## src/rtl/bus_bit_router_if.sv

```systemverilog
// Source / sink / config bundle for bus_bit_router.
// master: producer-and-consumer side (drives source, config and sink ready).
// slave : router side.
interface bus_bit_router_if #(
    parameter int WIDTH      = 2,
    parameter int N_SINKS    = 2,
    parameter int SEL_W      = 1,
    parameter int DROP_CNT_W = 8
);
    logic                       cfg_we;
    logic [SEL_W-1:0]           cfg_sel;
    logic [WIDTH-1:0]           cfg_mask;
    logic                       src_valid;
    logic                       src_ready;
    logic [WIDTH-1:0]           src_data;
    logic [N_SINKS-1:0]         snk_valid;
    logic [N_SINKS-1:0]         snk_ready;
    logic [N_SINKS*WIDTH-1:0]   snk_data;
    logic [DROP_CNT_W-1:0]      drop_count;

    modport master (
        output cfg_we, cfg_sel, cfg_mask, src_valid, src_data, snk_ready,
        input  src_ready, snk_valid, snk_data, drop_count
    );

    modport slave (
        input  cfg_we, cfg_sel, cfg_mask, src_valid, src_data, snk_ready,
        output src_ready, snk_valid, snk_data, drop_count
    );
endinterface

```

## src/rtl/bus_bit_router.sv

```systemverilog
// bus_bit_router: registered bit-slice router. Each sink owns a runtime
// programmable route mask; masked source bits are copied into that sink's
// output register with a valid/ready handshake per sink.
// Optional build macro BUS_BIT_ROUTER_ZERO_FILL_EN: when defined, a load
// clears the unmasked bits of the sink register instead of holding them.
module bus_bit_router #(
    parameter int WIDTH      = 2,
    parameter int N_SINKS    = 2,
    parameter int SEL_W      = 1,
    parameter int DROP_CNT_W = 8,
    parameter logic [N_SINKS*WIDTH-1:0] RESET_MAP = {2'b01, 2'b10}
) (
    input logic             clk,
    input logic             rst_n,
    bus_bit_router_if.slave bus
);

    logic [WIDTH-1:0]      mask_q  [N_SINKS];
    logic [WIDTH-1:0]      data_p1 [N_SINKS];
    logic [N_SINKS-1:0]    vld_p1;
    logic [N_SINKS-1:0]    part;
    logic [N_SINKS-1:0]    busy;
    logic [DROP_CNT_W-1:0] drop_q;
    logic                  src_ready;
    logic                  xfer;

    // Saturating increment: holds at all-ones instead of wrapping.
    function automatic logic [DROP_CNT_W-1:0] sat_inc(input logic [DROP_CNT_W-1:0] v);
        return (&v) ? v : v + 1'b1;
    endfunction

    // A sink participates when its mask is non-zero; it blocks the source
    // only while it participates and holds an unconsumed word.
    always_comb begin
        part = '0;
        busy = '0;
        for (int s = 0; s < N_SINKS; s++) begin
            part[s] = |mask_q[s];
            busy[s] = part[s] & vld_p1[s] & ~bus.snk_ready[s];
        end
    end

    assign src_ready = ~|busy;
    assign xfer      = bus.src_valid & src_ready;

    // Route masks: reset map, then per-sink writes; out-of-range selects match nothing.
    always_ff @(posedge clk or negedge rst_n) begin
        if (!rst_n) begin
            for (int s = 0; s < N_SINKS; s++) begin
                mask_q[s] <= RESET_MAP[s*WIDTH +: WIDTH];
            end
        end else if (bus.cfg_we) begin
            for (int s = 0; s < N_SINKS; s++) begin
                if (bus.cfg_sel == SEL_W'(s)) begin
                    mask_q[s] <= bus.cfg_mask;
                end
            end
        end
    end

    // ---- stage p1: per-sink output registers (load on transfer, drain on ready)
    always_ff @(posedge clk or negedge rst_n) begin
        if (!rst_n) begin
            vld_p1 <= '0;
            for (int s = 0; s < N_SINKS; s++) begin
                data_p1[s] <= '0;
            end
        end else begin
            for (int s = 0; s < N_SINKS; s++) begin
                if (xfer && part[s]) begin
                    vld_p1[s]  <= 1'b1;
`ifdef BUS_BIT_ROUTER_ZERO_FILL_EN
                    data_p1[s] <= bus.src_data & mask_q[s];
`else
                    data_p1[s] <= (data_p1[s] & ~mask_q[s]) | (bus.src_data & mask_q[s]);
`endif
                end else if (vld_p1[s] && bus.snk_ready[s]) begin
                    vld_p1[s]  <= 1'b0;
                end
            end
        end
    end

    // Count words accepted while no sink participates (they go nowhere).
    always_ff @(posedge clk or negedge rst_n) begin
        if (!rst_n) begin
            drop_q <= '0;
        end else if (xfer && !(|part)) begin
            drop_q <= sat_inc(drop_q);
        end
    end

    assign bus.src_ready  = src_ready;
    assign bus.snk_valid  = vld_p1;
    assign bus.drop_count = drop_q;

    for (genvar s = 0; s < N_SINKS; s++) begin : g_out
        assign bus.snk_data[s*WIDTH +: WIDTH] = data_p1[s];
    end

endmodule

```

## src/flat_wrapper.sv

```systemverilog
// flat-port wrapper written by rule: the top's interface ports become plain ports
module bus_bit_router_flat 
#(
    parameter int WIDTH      = 2,
    parameter int N_SINKS    = 2,
    parameter int SEL_W      = 1,
    parameter int DROP_CNT_W = 8,
    parameter logic [N_SINKS*WIDTH-1:0] RESET_MAP = {2'b01, 2'b10}
)
  (clk, rst_n, bus_cfg_we, bus_cfg_sel, bus_cfg_mask, bus_src_valid, bus_src_data, bus_snk_ready, bus_src_ready, bus_snk_valid, bus_snk_data, bus_drop_count);
  bus_bit_router_if #(.WIDTH(WIDTH), .N_SINKS(N_SINKS), .SEL_W(SEL_W), .DROP_CNT_W(DROP_CNT_W)) bus_i ();
  input logic clk;
  input logic rst_n;
  input wire logic [$bits(bus_i.cfg_we)-1:0] bus_cfg_we;
  input wire logic [$bits(bus_i.cfg_sel)-1:0] bus_cfg_sel;
  input wire logic [$bits(bus_i.cfg_mask)-1:0] bus_cfg_mask;
  input wire logic [$bits(bus_i.src_valid)-1:0] bus_src_valid;
  input wire logic [$bits(bus_i.src_data)-1:0] bus_src_data;
  input wire logic [$bits(bus_i.snk_ready)-1:0] bus_snk_ready;
  output wire logic [$bits(bus_i.src_ready)-1:0] bus_src_ready;
  output wire logic [$bits(bus_i.snk_valid)-1:0] bus_snk_valid;
  output wire logic [$bits(bus_i.snk_data)-1:0] bus_snk_data;
  output wire logic [$bits(bus_i.drop_count)-1:0] bus_drop_count;
  assign bus_i.cfg_we = bus_cfg_we;
  assign bus_i.cfg_sel = bus_cfg_sel;
  assign bus_i.cfg_mask = bus_cfg_mask;
  assign bus_i.src_valid = bus_src_valid;
  assign bus_i.src_data = bus_src_data;
  assign bus_i.snk_ready = bus_snk_ready;
  assign bus_src_ready = bus_i.src_ready;
  assign bus_snk_valid = bus_i.snk_valid;
  assign bus_snk_data = bus_i.snk_data;
  assign bus_drop_count = bus_i.drop_count;
  bus_bit_router #(.WIDTH(WIDTH), .N_SINKS(N_SINKS), .SEL_W(SEL_W), .DROP_CNT_W(DROP_CNT_W), .RESET_MAP(RESET_MAP)) u_core (.clk(clk), .rst_n(rst_n), .bus(bus_i));
endmodule
```

## config.mk

```make
export PLATFORM = asap7
export DESIGN_NAME = bus_bit_router_flat
export DESIGN_NICKNAME = d
export VERILOG_FILES = /design/src/rtl/bus_bit_router_if.sv /design/src/rtl/bus_bit_router.sv /design/src/flat_wrapper.sv
export SDC_FILE = /design/constraint.sdc
export NUM_CORES = 1
export LEC_CHECK = 0
export BUFFER_PORTS_ARGS = -buffer_cell BUFx2_ASAP7_75t_R
export CAP_MARGIN = 20
export CORE_MARGIN = 1
export CORE_UTILIZATION = 45
export CORNER = BC
export DETAILED_ROUTE_END_ITERATION = 7
export GPL_TIMING_DRIVEN = 0
export PLACE_DENSITY = 0.74
export RECOVER_POWER = 100
export SLEW_MARGIN = 30
export SYNTH_ARGS = -nofsm -noshare
export SYNTH_HDL_FRONTEND = slang
export SYNTH_SLANG_ARGS = --single-unit
```

## constraint.sdc

```tcl
# times in ps, capacitances in fF
create_clock -name clk -period 310 [get_ports clk]
set_input_delay 62 -clock clk [delete_from_list [all_inputs] [get_ports clk]]
set_output_delay 62 -clock clk [all_outputs]
set_load 1 [all_outputs]
```

==> metrics.md <==
| Metric | Value |
|---|---|
| RePlAce Congestion | 0.458 |
| Placed Cells | 172 |
| IO Count | 26 |
| Die area | 56.1 um^2 |
| First-pass GRT wire length | 389 um |
| Setup Fix Bufs, Post-CTS | 0 |
| Worst clock skew | 2.29 ps |
| Syn Inst Count | 90 |
| Layout fillers | 181 |
| Max-cap violations | 0 |
| Placed Area | 17.3 um^2 |
| Instance count on the critical path | 3 |
| Core Box Area | 29.5 um^2 |
| Commonest cells post-synth | 18 x DFFASRHQNx1, 16 x INVx1, 11 x NOR2x1, 8 x OR3x1 |
| Kind of critical path | register to primary output |
| Clock Sinks | 18 |
| Peak VDD IR | 8.57 mV |
| Clock tree buffer depth | 2 |
| RSZ-0062 raised after global routing | no |
| Asr flop ratio synth | 100% |
| Finish-stage setup viols | 0 |
| Seq cells post-synth | 18 |
| Grt total ovfl | 0 |
| M4 wire len | 18 um |
| Synth unique cells | 22 |
| WL M3 | 114 um |
| Vias in the first global route | 939 |
| Post-CTS Hold Buffers | 0 |
| Input/output buffers | 25 |
| Synth Warn # | 1 |
| Share of layout cells above drive strength 1 | 29.6% |
| Worst skew pair latency | 32 ps |
| Largest net degree at the start of global routing | 19 |
| Outcome | complete, no violations |
| Post-route DRC | 0 |
| Multi-input logic area | 5.74 um^2 |
| Clock root cell | BUFx2 |
| Die Width | 7.49 um |
| Slew HR | 80.9% |
| Area growth, synth to finish | 28.4% |
| Inserted Clock Buffers | 3 |
| CTS tree | done |
| Min Tclk post-route | 210 ps |
| Final Hold Viols | 0 |
| Final worst-path cycle share | 67.8% |
| H-tree lvl count | 1 |
| R2R setup slack | 128 ps |
| Setup TNS | 0 ps |
| Crit Path Max Fanout | 6 |
| Total global-route track usage | 5.26% |
| Dpl hpwl | 187 um |
| Max Freq | 4760 MHz |
| Slew Viols, Final | 0 |
| CP Launch Type | register |
| Min-delay worst type | input pin to asynchronous set/reset pin |
| Nets | 148 |
| Cell row count | 20 |
| # diodes | 0 |
| Sequence of cells on the critical path | AOI211x1 -> NOR2x1 -> BUFx2 |
| Syn Area/Cell | 0.151 um^2 |
| CP delay by family, top | flip-flops |
| WL final | 222 um |
| CP required | 248 ps |
| Final Non-Filler Cells | 175 |
| Post-DRT Antenna Nets | 0 |
| Worst Max-Slew Pin Slew | 61.2 ps |
| Sequential area share after synthesis | 50.3% |
| Sequential Area | 6.82 um^2 |
| Die H | 7.49 um |
| Synthesized cell area | 13.6 um^2 |
| Initial core utilization | 46.0% |
| Nature of the critical path endpoint | primary output |
| Wire length on M2 | 73 um |
| Cell taking the most area after synthesis | DFFASRHQNx1 |
| Top cell type's share of synthesized area | 50.3% |
| Predominant post-synthesis flop cell | DFFASRHQNx1 |
| Via count | 909 |
| CP max stage delay | 62 ps |
| Top Metal Used | M5 |
| # resized after CTS | 0 |
| Crit path DAT | 148 ps |
| Buf/Inv on CP | 1 |
| Slowest-stage cell, CP | DFFASRHQNx1 |
| PD cells | 19,300 mW/mm^2 |
| TritonRoute pass-1 iters | 2 |
| Cell area after layout | 17.4 um^2 |
| CTS clock-pin slew for the worst setup and hold paths | 21 ps |
| Dominant cells by area after synthesis | DFFASRHQNx1 50%, NOR2x1 7.1%, INVx1 5.2%, OR3x1 5.2%, XNOR2x1 3.9% |
| Vias/cell | 5.19 |
| Most frequent cell after synthesis | DFFASRHQNx1 |
| Final Util | 59.1% |
| WL per Instance | 1.27 um |
| Worst R2R Path Depth | 5 |
| Static leakage | 7.96 nW |
| Drt first-iter violations | 39 |
## layer usage
| layer | up-vias | track usage (%) |
|---|---|---|
| M1 | 361 | - |
| M2 | 483 | 9.91 |
| M3 | 47 | 10.9 |
| M4 | 18 | 1.67 |
| M5 | 0 | 3.33 |
| M6 | 0 | 0 |
| M7 | - | 0 |
## cells by family (layout without fill, tap and decap cells)
family	count (synthesis)	after routing	synth area share, %
other	1	18	0.323
DFF	18	18	50.3
buffers and inverters	18	46	6.88
and+or+nand+nor	32	32	22.8
AOI/OAI and AO/OA	18	18	15.8
xor gates and xnor gates	3	3	3.87
## worst reg2reg max path, stage delays in order (launching register included)
cell and delay, ps:
DFFASRHQNx1 62, AOI211x1 28, OR3x1 25, BUFx2 26, OR3x1 27, AND2x4 15
## sequential cells by signal, summed over array words and instances (netlist names)
register / flops
u_core.bus.drop_count: 8
u_core.bus.snk_data: 4
u_core.mask_q: 4
u_core.bus.snk_valid: 2
## final timing paths
| kind | from | endpoint |
|---|---|---|
| max in group asynchronous | rst_n | u_core.mask_q[0] |
| hold / removal | rst_n | u_core.bus.drop_count[5] |
| setup / recovery | u_core.mask_q[1] | bus_src_ready |
| min in group clk | bus_snk_ready[1] | u_core.bus.snk_valid[1] |
| hold reg to reg | u_core.bus.snk_valid[1] | u_core.bus.snk_valid[1] |
| setup reg to reg | u_core.mask_q[1] | u_core.bus.snk_data[3] |
## where the power goes
part           internal (mW)  switching [mW]
registers              0.126          0.0362
logic                 0.0732          0.0620
clock network         0.0133          0.0253
## per-stage QoR
step | setup WS (ps) | total power, mW | hold slack (ps)
final | 99.9 | 0.336 | 33.0
after global routing | 93.6 | 0.349 | 32.7
after CTS | 99.7 | 0.342 | 33.8
after detailed placement | 130 | 0.305 | 42.7
after global placement | 131 | 0.301 | 41.5
after floorplan | 146 | 0.257 | 36.2
## cell type report
cell class / instances / area share, %
tie: 18 / 4.52
timing repair buffer: 25 / 10.5
inverter: 16 / 4.02
buffer: 2 / 0.838
multi-input combinational: 53 / 33.0
sequential: 18 / 39.2
clock buffer: 3 / 1.26
tap: 40 / 6.70
## layout by cell type (no fill, tap or decap), drive strengths merged
master and n:
OAI22 2, AND5 1, OAI21 3, AND2 6, TIEHI 18, AOI21 3
OR2 1, NAND3 1, AO21 4, DFFASRHQN 18, XNOR2 3, OR4 4
NOR2 11, BUF 30, OA21 3, OR3 8, INV 16, AOI211 2
AOI22 1
(Power assumes the default switching activity.)
